[src/rtl/xbar_cfg_sequencer.sv]
// Crossbar configuration sequencer: steps through a table of select/bypass contexts
// for a programmed number of iterations and drives one-hot crossbar selects.
module xbar_cfg_sequencer #(
  parameter  int NUM_CTX    = 8,
  parameter  int ITER_WIDTH = 16,
  localparam int CW         = $clog2(NUM_CTX),
  localparam int NW         = CW + 1
) (
  input  logic                  clk,
  input  logic                  rst_n,
  input  logic                  i__cfg_wr_en,
  input  logic [CW-1:0]         i__cfg_addr,
  input  logic [21:0]           i__cfg_data,
  input  logic                  i__start,
  input  logic [NW-1:0]         i__num_ctx,
  input  logic [ITER_WIDTH-1:0] i__num_iter,
  input  logic                  i__stall,
  input  logic                  i__stop,
  input  logic                  i__err_clr,
  output logic [5:0][5:0]       o__sel,
  output logic [3:0]            o__regbypass,
  output logic [CW-1:0]         o__ctx_idx,
  output logic                  o__running,
  output logic                  o__done,
  output logic                  o__cfg_err
);

  typedef enum logic [1:0] {S_IDLE, S_RUN, S_DONE} state_e;

  state_e                state_q;
  logic [21:0]           ctx_mem_q [NUM_CTX];
  logic [CW-1:0]         ctx_q;
  logic [ITER_WIDTH-1:0] iter_q;
  logic [ITER_WIDTH-1:0] num_iter_q;
  logic [NW-1:0]         num_ctx_q;

  logic                  last_ctx;
  logic                  last_iter;
  logic                  start_ok;
  logic                  finish;
  logic                  load_en;
  logic                  err_set;
  logic [CW-1:0]         ctx_d;
  logic [21:0]           entry_d;

  function automatic logic [5:0][5:0] decode_sel(input logic [17:0] enc);
    logic [5:0][5:0] sel;
    sel = '0;
    for (int i = 0; i < 6; i++) begin
      if (enc[3*i +: 3] < 3'd6) sel[i] = 6'b000001 << enc[3*i +: 3];
    end
    return sel;
  endfunction

  function automatic logic has_illegal(input logic [17:0] enc);
    logic bad;
    bad = 1'b0;
    for (int i = 0; i < 6; i++) begin
      bad = bad | (enc[3*i +: 3] == 3'd6);
    end
    return bad;
  endfunction

  // The context about to be presented is looked up from the next ctx value so
  // that the registered outputs line up with the edge on which ctx changes.
  always_comb begin
    last_ctx  = ({1'b0, ctx_q} == (num_ctx_q - NW'(1)));
    last_iter = (num_iter_q != '0) && (iter_q == (num_iter_q - ITER_WIDTH'(1)));
    start_ok  = i__start && (i__num_ctx != '0) && (i__num_ctx <= NW'(NUM_CTX));
    finish    = i__stop || (!i__stall && last_ctx && last_iter);
    ctx_d     = ((state_q == S_RUN) && !last_ctx) ? ctx_q + CW'(1) : '0;
    entry_d   = ctx_mem_q[ctx_d];
    load_en   = ((state_q == S_IDLE) && start_ok) ||
                ((state_q == S_RUN) && !finish && !i__stall);
    err_set   = ((state_q == S_IDLE) && i__start && !start_ok) ||
                (load_en && has_illegal(entry_d[17:0]));
  end

  always_ff @(posedge clk or negedge rst_n) begin
    if (!rst_n) begin
      for (int k = 0; k < NUM_CTX; k++) ctx_mem_q[k] <= 22'h3FFFF;
    end else if (i__cfg_wr_en && (state_q == S_IDLE)) begin
      ctx_mem_q[i__cfg_addr] <= i__cfg_data;
    end
  end

  always_ff @(posedge clk or negedge rst_n) begin
    if (!rst_n) begin
      state_q      <= S_IDLE;
      ctx_q        <= '0;
      iter_q       <= '0;
      num_iter_q   <= '0;
      num_ctx_q    <= '0;
      o__sel       <= '0;
      o__regbypass <= '0;
      o__ctx_idx   <= '0;
      o__running   <= 1'b0;
      o__done      <= 1'b0;
      o__cfg_err   <= 1'b0;
    end else begin
      o__done <= 1'b0;
      case (state_q)
        S_IDLE: begin
          if (start_ok) begin
            state_q    <= S_RUN;
            num_ctx_q  <= i__num_ctx;
            num_iter_q <= i__num_iter;
            ctx_q      <= '0;
            iter_q     <= '0;
            o__running <= 1'b1;
          end
        end
        S_RUN: begin
          if (finish) begin
            state_q      <= S_DONE;
            o__sel       <= '0;
            o__regbypass <= '0;
            o__ctx_idx   <= '0;
            o__running   <= 1'b0;
            o__done      <= 1'b1;
          end else if (!i__stall) begin
            ctx_q <= ctx_d;
            if (last_ctx && (iter_q != '1)) iter_q <= iter_q + ITER_WIDTH'(1);
          end
        end
        S_DONE: begin
          state_q <= S_IDLE;
        end
        default: begin
          state_q <= S_IDLE;
        end
      endcase

      if (load_en) begin
        o__sel       <= decode_sel(entry_d[17:0]);
        o__regbypass <= entry_d[21:18];
        o__ctx_idx   <= ctx_d;
      end

      // A fresh error outranks a simultaneous clear.
      if (err_set) begin
        o__cfg_err <= 1'b1;
      end else if (i__err_clr) begin
        o__cfg_err <= 1'b0;
      end
    end
  end

endmodule

[config.mk]
export PLATFORM = ihp-sg13g2
export DESIGN_NAME = xbar_cfg_sequencer
export DESIGN_NICKNAME = d
export VERILOG_FILES = /design/src/rtl/xbar_cfg_sequencer.sv
export SDC_FILE = /design/constraint.sdc
export NUM_CORES = 1
export LEC_CHECK = 0
export ABC_AREA = 1
export BUFFER_PORTS_ARGS = -buffer_cell sg13g2_buf_2
export CORE_UTILIZATION = 60
export CTS_CLUSTER_DIAMETER = 60
export DETAILED_ROUTE_END_ITERATION = 16
export HOLD_SLACK_MARGIN = 0.06
export PLACE_DENSITY = 0.85
export SLEW_MARGIN = 20
export SYNTH_ARGS = -nofsm -noshare
export SYNTH_HDL_FRONTEND = slang
export SYNTH_SLANG_ARGS = --single-unit
[constraint.sdc]
create_clock -name clk -period 2.37 [get_ports clk]
set_clock_uncertainty 0.15 [all_clocks]
set_input_delay 0.1185 -clock clk [delete_from_list [all_inputs] [get_ports clk]]
set_output_delay 0.1185 -clock clk [all_outputs]
set_load 0.01 [all_outputs]
### Word-level counts from Yosys, hierarchy flattened

Index checks and enable logic that the tools add are counted.

| storage, ports and cells | value |
|---|---|
| bits in registers | 263 |
| input port bits | 52 |
| output and inout port bits | 46 |
| logic and storage cells | 142 |

| cells by class | value |
|---|---|
| $add $sub $neg | 4 |
| $lt $le $gt $ge | 10 |
| eq/ne operators | 15 |
| shift operators | 6 |
| muxes and demuxes | 41 |
| bitwise gates (word level) | 7 |
| reductions and logical operators | 35 |

Operator list:

| operator | count |
|---|---|
| 176-bit bitwise mux | 1 |
| 36-bit two-way mux | 3 |
| 22-bit binary-select mux with 3-bit select | 1 |
| 22-bit demux with 3-bit select | 1 |
| 22-bit two-way mux | 3 |
| 16-bit two-way mux | 4 |
| 6-bit two-way mux | 6 |
| 1-bit by 3-bit << shifter with 6-bit output (first input constant) | 6 |
| 16-bit one-hot mux with 2 select lines | 1 |
| 3-bit two-way mux | 7 |
| 3-bit equality test (second input constant) | 6 |
| 3-bit < comparator (second input constant) | 6 |
| 16-bit by 1-bit adder with 16-bit output (second input constant) | 1 |
| 16-bit equality test | 1 |
| 16-bit inequality test (second input constant) | 1 |
| 16-bit nonzero test | 1 |
| 16-bit by 1-bit subtractor with 16-bit output (second input constant) | 1 |
| 1-bit logical AND | 15 |
| 4-bit two-way mux | 3 |
| 4-bit >= comparator (second input constant) | 2 |
| 2-bit inequality test (second input constant) | 4 |
| 3-bit inverter with 4-bit output | 2 |
| 2-bit nonzero test | 4 |
| 1-bit two-way mux | 6 |
| 20 further kinds | 32 |

### Logic depth before layout (Yosys ltp)

Gate-level depths: netlist of run 1.

| depth | value |
|---|---|
| word-level depth | 18 |
| gate-level depth with buffers | 22 |
| depth with buffers taken out | 18 |

### Worst setup path before layout of run 1

No wires, ideal clock.

| path | value |
|---|---|
| path type | reg2reg |
| start | reg num_iter_q[1] |
| end | reg iter_q[1] |
| library setup time | 0.128 ns |
| arrival time | 1.670 ns |
| required time | 2.092 ns |
| setup slack | 0.421 ns |
| stages on the path, launching flop included | 21 |
| cells stage by stage | dfrbpq_1 nor2_2 nand4_1 nor2_2 nand2_2 nor2_2 nand3_1 nand2_2 nand2_2 nand2_1 nand3_1 nor2_2 nand2_2 nand2_2 nand2_2 buf_8 nand3_1 buf_8 buf_16 nand2_2 o21ai_1 |

| on the way | value |
|---|---|
| cells in the longest elaborated chain, start to end | 7 |

RTL lines:

| item | RTL line | text |
|---|---|---|
| from (decl) | 34 | `logic [ITER_WIDTH-1:0] num_iter_q;` |
| from (signal assigned) | 107 | `num_iter_q <= i__num_iter;` |
| 16-bit by 1-bit subtractor with 16-bit output | 68 | `last_iter = (num_iter_q != '0) && (iter_q == (num_iter_q - ITER_WIDTH'(1)));` |
| 16-bit equality test | 68 |  |
| 1-bit logical AND (*) | 68 |  |
| 1-bit logical AND (*) | 70 | `finish = i__stop \|\| (!i__stall && last_ctx && last_iter);` |
| 1-bit logical OR (*) | 70 |  |
| 2-bit inequality test (no line) (*) | n/a |  |
| 5-bit AND reduction (no line) (*) | n/a |  |
| to (signal assigned) | 123 | `if (last_ctx && (iter_q != '1)) iter_q <= iter_q + ITER_WIDTH'(1);` |
| to (decl) | 33 | `logic [ITER_WIDTH-1:0] iter_q;` |

Mark *: on every way between the ends. The rest lies on a longest branch, timed or not.
A chain may end at the register's enable or synchronous reset.

### Worst setup path in the final report of run 1

| path | value |
|---|---|
| start | reg num_iter_q[3] |
| end | reg o__sel[26] (netlist bit) |

| on the way | value |
|---|---|
| cells in the longest elaborated chain, start to end | 11 |

RTL lines:

| item | RTL line | text |
|---|---|---|
| 16-bit by 1-bit subtractor with 16-bit output | 68 |  |
| 16-bit equality test | 68 |  |
| 1-bit logical AND (*) | 68 |  |
| 1-bit logical AND (*) | 70 |  |
| 1-bit logical OR (*) | 70 |  |
| 1-bit zero test | 74 | `((state_q == S_RUN) && !finish && !i__stall);` |
| 1-bit logical AND (2 in a row) | 74 |  |
| 1-bit logical OR | 73 | `load_en = ((state_q == S_IDLE) && start_ok) \|\|` |
| 2-bit nonzero test (no line) | n/a |  |
| 2-bit AND reduction (no line) | n/a |  |
| to (signal assigned) | 135 | `o__sel <= decode_sel(entry_d[17:0]);` |
| to (decl) | 20 | `output logic [5:0][5:0] o__sel,` |

Marked as above.

==> results of run 1 <==
[worst min-delay path: cells and delay by family]
| kind | cells | cell delay [ps] |
|---|---|---|
| simple gates | 2 | 150 |
| buf+inv | 2 | 200 |
| compound gates | 1 | 70 |
[flip-flops by register name, indices dropped and copies added, names as in the netlist]
name          count
o__cfg_err        1
num_iter_q       16
o__regbypass      4
o__done           1
ctx_q             3
o__ctx_idx        3
num_ctx_q         4
state_q           2
iter_q           16
o__sel           36
o__running        1
ctx_mem_q       176
[final timing paths]
path / start / end / slack (ps) / cells after the start
worst min-delay path: i__cfg_addr[1] / ctx_mem_q[98]$_DFFE_PN1P_ / 120 / 5
worst max-delay path: num_iter_q[3]$_DFFE_PN0P_ / o__sel[26]$_DFFE_PN0P_ / -250 / 18
worst min register to register: ctx_mem_q[139]$_DFFE_PN1P_ / ctx_mem_q[139]$_DFFE_PN1P_ / 140 / 2
min in group asynchronous: rst_n / o__ctx_idx[0]$_DFFE_PN0P_ / 320 / 2
max in group asynchronous: rst_n / o__sel[12]$_DFFE_PN0P_ / 930 / 6
worst max register to register: num_iter_q[3]$_DFFE_PN0P_ / o__sel[26]$_DFFE_PN0P_ / -250 / 18
[power by group]
part / total, mW / internal [mW] / switching [mW]
combinational: 3.10 / 1.25 / 1.85
sequential: 8.26 / 7.71 / 0.553
clock: 4.32 / 2.91 / 1.42
[per-stage QoR]
stage / area, um2 / setup WS, ps / utilization, % / power, mW
after CTS: 28020 / 15.70 / 72.08 / 15.13
after floorplan: 23610 / 421.4 / - / 9.812
after global routing: 29100 / -321.6 / 74.87 / 16.16
final: 29100 / -250.4 / 74.87 / 15.69
after detailed placement: 24970 / 11.01 / 64.24 / 10.75
after global placement: 24970 / 50.11 / 64.24 / 10.62
[logic make-up after synthesis]
family / Yosys count / synth area share [%]
buffers and inverters: 228 / 7.176
and+or+nand+nor: 688 / 23.53
DFF: 263 / 54.56
xor gates and xnor gates: 11 / 0.6761
muxes: 6 / 0.4610
AOI/OAI and AO/OA: 352 / 13.60
[layer usage]
layer / global-route usage [%] / vias to the layer above
Metal5: 0 / -
Metal4: 0.8317 / 28
Metal3: 18.81 / 906
Metal2: 31.50 / 6223
Metal1: - / 5922
[repair_timing]
action | 4_1_cts | 5_1_grt
endpoints found under the setup margin | 38 | 65
endpoints found under the hold margin | 201 | 0
hold buffers | 49 | 0
pin swaps | 2 | 19
setup buffers | 7 | 37
gates resized for setup | 1 | 116
[cell type report]
| class | count | area (um2) | area share [%] |
|---|---|---|---|
| inverters | 111 | 615.1 | 2.113 |
| flip-flops and latches | 263 | 12890 | 44.28 |
| clock buffers | 52 | 2163 | 7.431 |
| multi-input cells | 1057 | 9152 | 31.45 |
| clock inverters | 2 | 10.89 | 0.03741 |
| repair buffers | 388 | 4275 | 14.69 |
[cell usage in the layout, fill, tap and decap left out, types with 49 or more instances in the layout]
cell and count:
nand2_1 379, o21ai_1 281, dfrbpq_1 261, buf_1 180
nand3_1 147, buf_2 125, inv_1 107, a21oi_1 67
nand2_2 57, buf_16 57, dlygate4sd3_1 49
==> results_dict.tcl, run 1 <==
set metrics [dict create \
    syn_inst 1548 \
    netlist_top_cells_count "nand2_1, o21ai_1, dfrbpq_1, nand3_1, inv_1" \
    wl_mm 59.30 \
    hold_viol 0 \
    grt_antenna_before_repair 0 \
    drive_above_1_share_pct 15.70 \
    core_um2 38870 \
    cts_buffers 44 \
    die_w_um 233.4 \
    synth_seq_cells 263 \
    fin_cells 1873 \
    fin_crit_sh_pct 110.6 \
    min_period_ps 2620 \
    fin_nets 1917 \
    rows 52 \
    cts.reportedPaths.clkPinSlew_ps 30 \
    ys_top_cells_by_area "dfrbpq_1, nand2_1, o21ai_1" \
    cp_top_family "simple AND/OR/NAND/NOR gates" \
    cp_slowest_cell "nand3_1" \
    finalSetupViolations 65 \
    grt_pass1_vias 11715 \
    hold-worst-slack_ps 117.8 \
    worst_path_most_repeated_cell "nand2_1" \
    postSynthAreaPerCell_um2 15.25 \
    io_buffers 97 \
    yosysMostFrequentCell "nand2_1" \
    synth_nets 1600 \
    drv_fanout 0 \
    yosys.area.top_type "dfrbpq_1" \
    setup.worst_path.end_class "flop" \
    critPathMaxStageDelay_ps 270 \
    htree_levels 3 \
    fillers 1454 \
    die_area_um2 54470 \
    top_layer_used "Metal5" \
    die_h_um 233.4 \
    ys.flop_type "dfrbpq_1" \
    clock-sinks 263 \
    cp.arrival_ps 2630 \
    area_delta_synth_final_pct 23.24 \
    grt.total_usage_pct 12.43 \
    gp_congestion 0.4848 \
    fmax_ghz 0.3816 \
    ir_worst_vdd_mv 9.549 \
    worstPathRequired_ps 2370 \
    drc 0 \
    wl_metal2_mm 28.22 \
    tightest_slew_ps 379.2 \
    violations "setup timing" \
    insertion_delay_ps 310 \
    finalSetupTns_ps -10630 \
    place_inst 1726 \
    seq_area_frac_synth_pct 54.56 \
    hold_path_class "input port to flop" \
    rsz0062_at_grt "yes" \
    ys_warn_count 1 \
    grt_pass1_wl_mm 81.14 \
    slew_viol_final 0 \
    vias 13079 \
    grt_overflow 0 \
    max_slew_margin_pct 84.88 \
    post-dp-hpwl_mm 36.76 \
    wire_per_inst_um 31.66 \
    critPathMaxFanout 7 \
    dr_wl_metal3_mm 24.50 \
    cp-start-kind "flop" \
    postRouteAntennaNets 0 \
    path_class "flop to flop" \
    clk_path_buf_depth 3 \
    drv_cap 0 \
    pin_count 98 \
    status "finished, violations left" \
    nWellTaps 0 \
    power_density_nw_per_um2 539.0 \
    avgViaCountPerCell 6.983 \
    cp_cell_sequence "inv_2 > nand4_1 > buf_2 > nor3_2 > nand3_1 > nand2_1 > nand2_1 > nand2_1 > nand2_1 > nand3_1 > nor2_2 > nand2_2 > nand3_1 > nand2_2 > buf_2 > buf_8 > nand2_2 > o21ai_1" \
    cts_tree "built" \
    fin_ws_ps -250.4 \
    grt_max_degree 9 \
    drt_iter0_drc 1337 \
    ys_types 30 \
    synth_top_area_share_pct 54.56 \
    dr.pass1.iters 5 \
    syn-cell-area_um2 23610 \
    start_util_pct 60.75 \
    antenna_cells 0 \
    worstPathBufferInverterCount 4 \
    root_buffer "buf_8" \
    p_leak_nw 883.6 \
    dr_wl_metal4_mm 6.468 \
]
Note: power is estimated with default switching activity, not from simulation.
==> inputs of run 2 (changes only) <==
Settings changed: ABC_AREA 1 to not set.
==> run 2 against run 1 <==
The run now ends clean; global-route usage decreased by 0.43 points; final cell count fell by 13%; critical endpoint is now iter_q[4]$_DFFE_PN0P_; sequential share of layout area rose by 1.7 points.
==> results_dict.tcl, run 2 <==
set metrics [dict create \
    wl_metal2_mm 25.25 \
    start_util_pct 61.40 \
    tightest_slew_ps 393.7 \
    fin_area_um2 28040 \
    post-dp-hpwl_mm 37.47 \
    cp_top_family "simple AND/OR/NAND/NOR gates" \
    grt_pass1_vias 11181 \
    io_buffers 97 \
    status "finished, final reports clean" \
    setup.worst_path.end_class "flop" \
    drv_cap 0 \
    rows 52 \
    yosysMostFrequentCell "o21ai_1" \
    yosys.area.top_type "dfrbpq_1" \
    synth_nets 1436 \
    slew_viol_final 0 \
    avgViaCountPerCell 6.940 \
    power_density_nw_per_um2 548.6 \
    cp_slowest_cell "nor4_1" \
    wl_mm 51.68 \
    drive_above_1_share_pct 11.51 \
    insertion_delay_ps 310 \
    min_period_ps 2255 \
    die_h_um 235.6 \
    drt_iter0_drc 866 \
    finalSetupViolations 0 \
    finalSetupTns_ps 0 \
    worstRegToRegCells 11 \
    finalPower_mw 15.38 \
    grt_overflow 0 \
    ys_types 42 \
    dr_wl_metal3_mm 23.73 \
    area_delta_synth_final_pct 16.08 \
    root_buffer "buf_8" \
    die_w_um 235.6 \
    clock-sinks 263 \
    syn-cell-area_um2 24160 \
    path_class "flop to flop" \
    critPathMaxFanout 7 \
    cts.reportedPaths.clkPinSlew_ps 30 \
    ys_warn_count 1 \
    die_area_um2 55530 \
    grt.total_usage_pct 12.00 \
    grt_max_degree 9 \
    r2r_slack_ps 120 \
    ys.flop_type "dfrbpq_1" \
    vias 11340 \
    critPathMaxStageDelay_ps 320 \
    drc 0 \
    dr.pass1.iters 5 \
    cts_tree "built" \
    grt_antenna_before_repair 0 \
    core_um2 39340 \
    r2r_start "num_iter_q[4]$_DFFE_PN0P_" \
    syn_inst 1384 \
    dr_wl_metal4_mm 2.680 \
    fin_nets 1679 \
    ys_top_cells_by_area "dfrbpq_1, o21ai_1, nand2_1" \
    wire_per_inst_um 31.63 \
    top_regs "ctx_mem_q (176), o__sel (36)" \
    netlist_top_cells_count "o21ai_1, dfrbpq_1, nand2_1, buf_1, mux2_1" \
    htree_levels 3 \
    fmax_ghz 0.4435 \
    synth_seq_cells 263 \
    antenna_cells 0 \
    final_cell_mix "o21ai_1, dfrbpq_1, nand2_1, buf_1, buf_2" \
    place_inst 1517 \
    worstPathBufferInverterCount 3 \
    ir_worst_vdd_mv 14.86 \
    gp_congestion 0.4982 \
    worstPathRequired_ps 2390 \
    p_leak_nw 947.5 \
    cp-start-kind "flop" \
    drv_fanout 0 \
    final_common_cell "o21ai_1" \
    seq_area_frac_synth_pct 53.34 \
    largest_reg_flops 176 \
    postSynthAreaPerCell_um2 17.45 \
    hold_viol 0 \
    hold-worst-slack_ps 111.3 \
    top_register "ctx_mem_q" \
    grt_pass1_wl_mm 78.73 \
    cp.arrival_ps 2280 \
    pin_count 98 \
    hold_path_class "input port to async pin" \
    place_area_um2 24920 \
    fin_crit_sh_pct 95.14 \
    cp_cell_sequence "nor4_2 > a221oi_1 > nor4_1 > a221oi_1 > nand2_2 > buf_1 > nand3b_1 > buf_2 > buf_2 > or3_1 > o21ai_1" \
    cts_buffers 43 \
    clk_path_buf_depth 3 \
    synth_top_area_share_pct 53.34 \
    rr_endpoint "iter_q[4]$_DFFE_PN0P_" \
    nWellTaps 0 \
    postRouteAntennaNets 0 \
    max_slew_margin_pct 84.30 \
    fin_cells 1634 \
]
## run 2: cell types whose count changed in the layout (fill, tap and decap cells not counted), moves of 29 or more
cell / delta
nand2_2: -56
nand3_1: -127
a22oi_1: +29
a21oi_1: -35
nand2_1: -145
inv_1: -74
mux2_1: +65
## run 2: per-stage QoR
stage	setup WS [ps]	utilization [%]
3_3_place_gp	181.5	63.33
4_1_cts	49.06	70.99
2_1_floorplan	441.0	-
5_1_grt	-46.05	71.27
6_report	115.2	71.27
3_5_place_dp	69.56	63.33
## run 2: kinds of logic after synthesis
group,share of synthesized area (%)
and+or+nand+nor,16.70
AOI/OAI and AO/OA,14.82
DFF,53.34
buffers and inverters,6.528
muxes,7.467
xor gates and xnor gates,1.142
## run 2: worst max path at each step
stage | start | end | cells after the start
floorplan | num_iter_q[0]$_DFFE_PN0P_ | o__sel[2]$_DFFE_PN0P_ | 14
global placement | num_iter_q[0]$_DFFE_PN0P_ | ctx_q[2]$_DFFE_PN0P_ | 13
detailed placement | num_iter_q[0]$_DFFE_PN0P_ | o__sel[21]$_DFFE_PN0P_ | 12
CTS | num_iter_q[0]$_DFFE_PN0P_ | o__sel[21]$_DFFE_PN0P_ | 12
global route | num_iter_q[1]$_DFFE_PN0P_ | iter_q[4]$_DFFE_PN0P_ | 14
finish | num_iter_q[4]$_DFFE_PN0P_ | iter_q[4]$_DFFE_PN0P_ | 11
## run 2: area by class of cell
type                            count  area, um2
Sequential cell                   263      12880
Fill cell                        1598      11300
Multi-Input combinational cell    952       9700
Timing Repair Buffer              334       3173
Clock buffer                       51       2096
Inverter                           33      181.4
Clock inverter                      1      5.443
## run 2: where the power goes
part / switching [mW] / internal, mW
Clock: 1.35 / 2.81
Combinational: 1.66 / 1.29
Sequential: 0.555 / 7.71
Total: 3.57 / 11.8
## run 2: worst reg2reg max path, delay by kind of cell (launching register included)
family | cells | stage delay, ps
AND/OR/NAND/NOR | 5 | 1010
buffers and inverters | 3 | 390
flip-flops | 1 | 220
AO/OA/AOI/OAI | 3 | 360
## run 2: what timing repair did
item | in CTS | in global routing
gates resized for setup | 0 | 7
endpoints found under the setup margin | 0 | 47
hold buffers | 56 | 0
endpoints found under the hold margin | 200 | 0
setup buffers | 0 | 9
## run 2: layer usage
layer   track usage, %  vias up  part of all wire [%]
Metal2           29.07     5390                    49
Metal3           19.57      478                    46
Metal5               0        -                 0.043
Metal4          0.2744        9                   5.2
Metal1               -     5463                     -
==> inputs of run 3 (changes only) <==
Settings changed: CORE_UTILIZATION 60 to 50, PLACE_DENSITY 0.85 to 0.73.
==> run 3 against run 2 <==
Via count is 4.3% lower; wire length is 4.2% lower; die area is 17% higher; register-to-register slack hardly changed; design area is 0.36% lower; utilization is 12 points lower; clock power is 2% lower; count of clock-buffer cells in the layout is 1 lower; maximum frequency is 0.37% lower; highest routed layer unchanged.
==> results_dict.tcl, run 3 (synthesis results as in run 2) <==
set metrics [dict create \
    status "finished, final reports clean" \
    largest_reg_flops 176 \
    fillers 2408 \
    post-dp-hpwl_mm 37.54 \
    slew_viol_final 0 \
    start_util_pct 51.11 \
    seqCellArea_um2 12880 \
    rsz0062_at_grt "yes" \
    grt_overflow 0 \
    drv_cap 0 \
    drt_iter0_drc 673 \
    io_buffers 97 \
    wl_mm 49.52 \
    finalSetupViolations 0 \
    hold_path_class "input port to flop" \
    hold-worst-slack_ps 90.27 \
    p_int_mw 11.76 \
    place_area_um2 24960 \
    nWellTaps 0 \
    grt_pass1_vias 11181 \
    power_density_nw_per_um2 545.6 \
    cp-start-kind "flop" \
    fmax_ghz 0.4419 \
    avgViaCountPerCell 6.676 \
    pin_count 98 \
    top_regs "ctx_mem_q (176), o__sel (36)" \
    power_frac_clock_pct 26.9 \
    switchingPower_mw 3.479 \
    grt_antenna_before_repair 0 \
    grt_pass1_wl_mm 77.47 \
    fin_area_um2 27940 \
    core_um2 47260 \
    gp_congestion 0.4880 \
    root_buffer "buf_8" \
    drv_fanout 0 \
    cts.reportedPaths.clkPinSlew_ps 20 \
    drive_above_1_share_pct 11.93 \
    die_h_um 254.8 \
    max_slew_margin_pct 81.34 \
    worstPathRequired_ps 2390 \
    htree_levels 3 \
    tightest_slew_ps 467.8 \
    finalSetupTns_ps 0 \
    hold_viol 0 \
    pwr-share-seq_pct 54.1 \
    clk_path_buf_depth 3 \
    final_common_cell "o21ai_1" \
    p_leak_nw 1410 \
    combPwrFrac_pct 19.0 \
    p_sw_share_pct 22.82 \
    die_w_um 254.8 \
    top_register "ctx_mem_q" \
    cts_tree "built" \
    die_area_um2 64920 \
    antenna_cells 0 \
    fin_crit_sh_pct 95.49 \
    min_period_ps 2263 \
    path_class "flop to flop" \
    ir_worst_vdd_mv 16.45 \
    dr.pass1.iters 5 \
    drc 0 \
    area_delta_synth_final_pct 15.67 \
    rows 57 \
    grt.total_usage_pct 10.03 \
    critPathMaxFanout 8 \
    grt_max_degree 9 \
    clock-sinks 263 \
    final_cell_mix "o21ai_1, dfrbpq_1, nand2_1, buf_1, buf_2" \
    cts_buffers 43 \
    insertion_delay_ps 310 \
    wire_per_inst_um 30.46 \
    cp.arrival_ps 2280 \
    postRouteAntennaNets 0 \
    vias 10855 \
    multiInputGateArea_um2 9700 \
    setup.worst_path.end_class "flop" \
    fin_nets 1669 \
]
[run 3: per-stage QoR]
step / total power [mW] / instances / worst slack (ps) / util, %
CTS: 15.23 / 1625 / 133.1 / 59.07
global placement: 10.94 / 1517 / 220.1 / 52.82
detailed placement: 11.04 / 1517 / 158.3 / 52.82
global route: 15.83 / 1626 / -9.815 / 59.12
finish: 15.24 / 1626 / 106.8 / 59.12
floorplan: 10.18 / 1384 / 441.0 / -
[run 3: per-layer routing]
layer | vias to the layer above | wire, um | GRT usage [%]
Metal1 | 5445 | - | -
Metal2 | 5106 | 23820 | 23.45
Metal3 | 302 | 23850 | 17.10
Metal4 | 2 | 1851 | 0.1467
Metal5 | - | 7 | 0
[run 3: power by group through the flow]
stage	sequential [mW]	combinational [mW]	clock, mW
final	8.24	2.90	4.10
after global routing	8.34	3.21	4.28
after CTS	8.24	2.87	4.11
after detailed placement	8.28	2.76	0
after global placement	8.24	2.70	0
after floorplan	8.11	2.07	0
[run 3: cell type report]
| cell class | instances | share of cell area, % |
|---|---|---|
| clock buffers | 50 | 7.338 |
| clock inverters | 4 | 0.09092 |
| inverters | 33 | 0.6494 |
| multi-input cells | 952 | 34.72 |
| flip-flops and latches | 263 | 46.11 |
| repair buffers | 324 | 11.09 |
[run 3: timing repair]
action	CTS	global route
setup endpoints to repair	0	23
endpoints found under the hold margin	201	0
hold buffers	54	0
resized for setup	0	5
setup buffers	0	1
[run 3: final timing paths]
check | start | end | slack (ps) | cells after the start
max | iter_q[0]$_DFFE_PN0P_ | iter_q[2]$_DFFE_PN0P_ | 110 | 10
min | i__cfg_wr_en | ctx_mem_q[1]$_DFFE_PN1P_ | 90 | 6
max reg2reg | iter_q[0]$_DFFE_PN0P_ | iter_q[2]$_DFFE_PN0P_ | 110 | 10
min reg2reg | ctx_mem_q[100]$_DFFE_PN1P_ | ctx_mem_q[100]$_DFFE_PN1P_ | 130 | 2
max in group asynchronous | rst_n | iter_q[2]$_DFFE_PN0P_ | 1350 | 4
min in group asynchronous | rst_n | ctx_mem_q[12]$_DFFE_PN1P_ | 120 | 2
[run 3: worst max-delay path: stages (launching register included)]
cell and delay [ps]:
dfrbpq_1 260, and4_2 240, and4_2 220, and4_2 210, nand4_1 190, o21ai_1 200
a21o_2 180, nand2b_2 130, buf_1 190, o21ai_1 100, o21ai_1 50
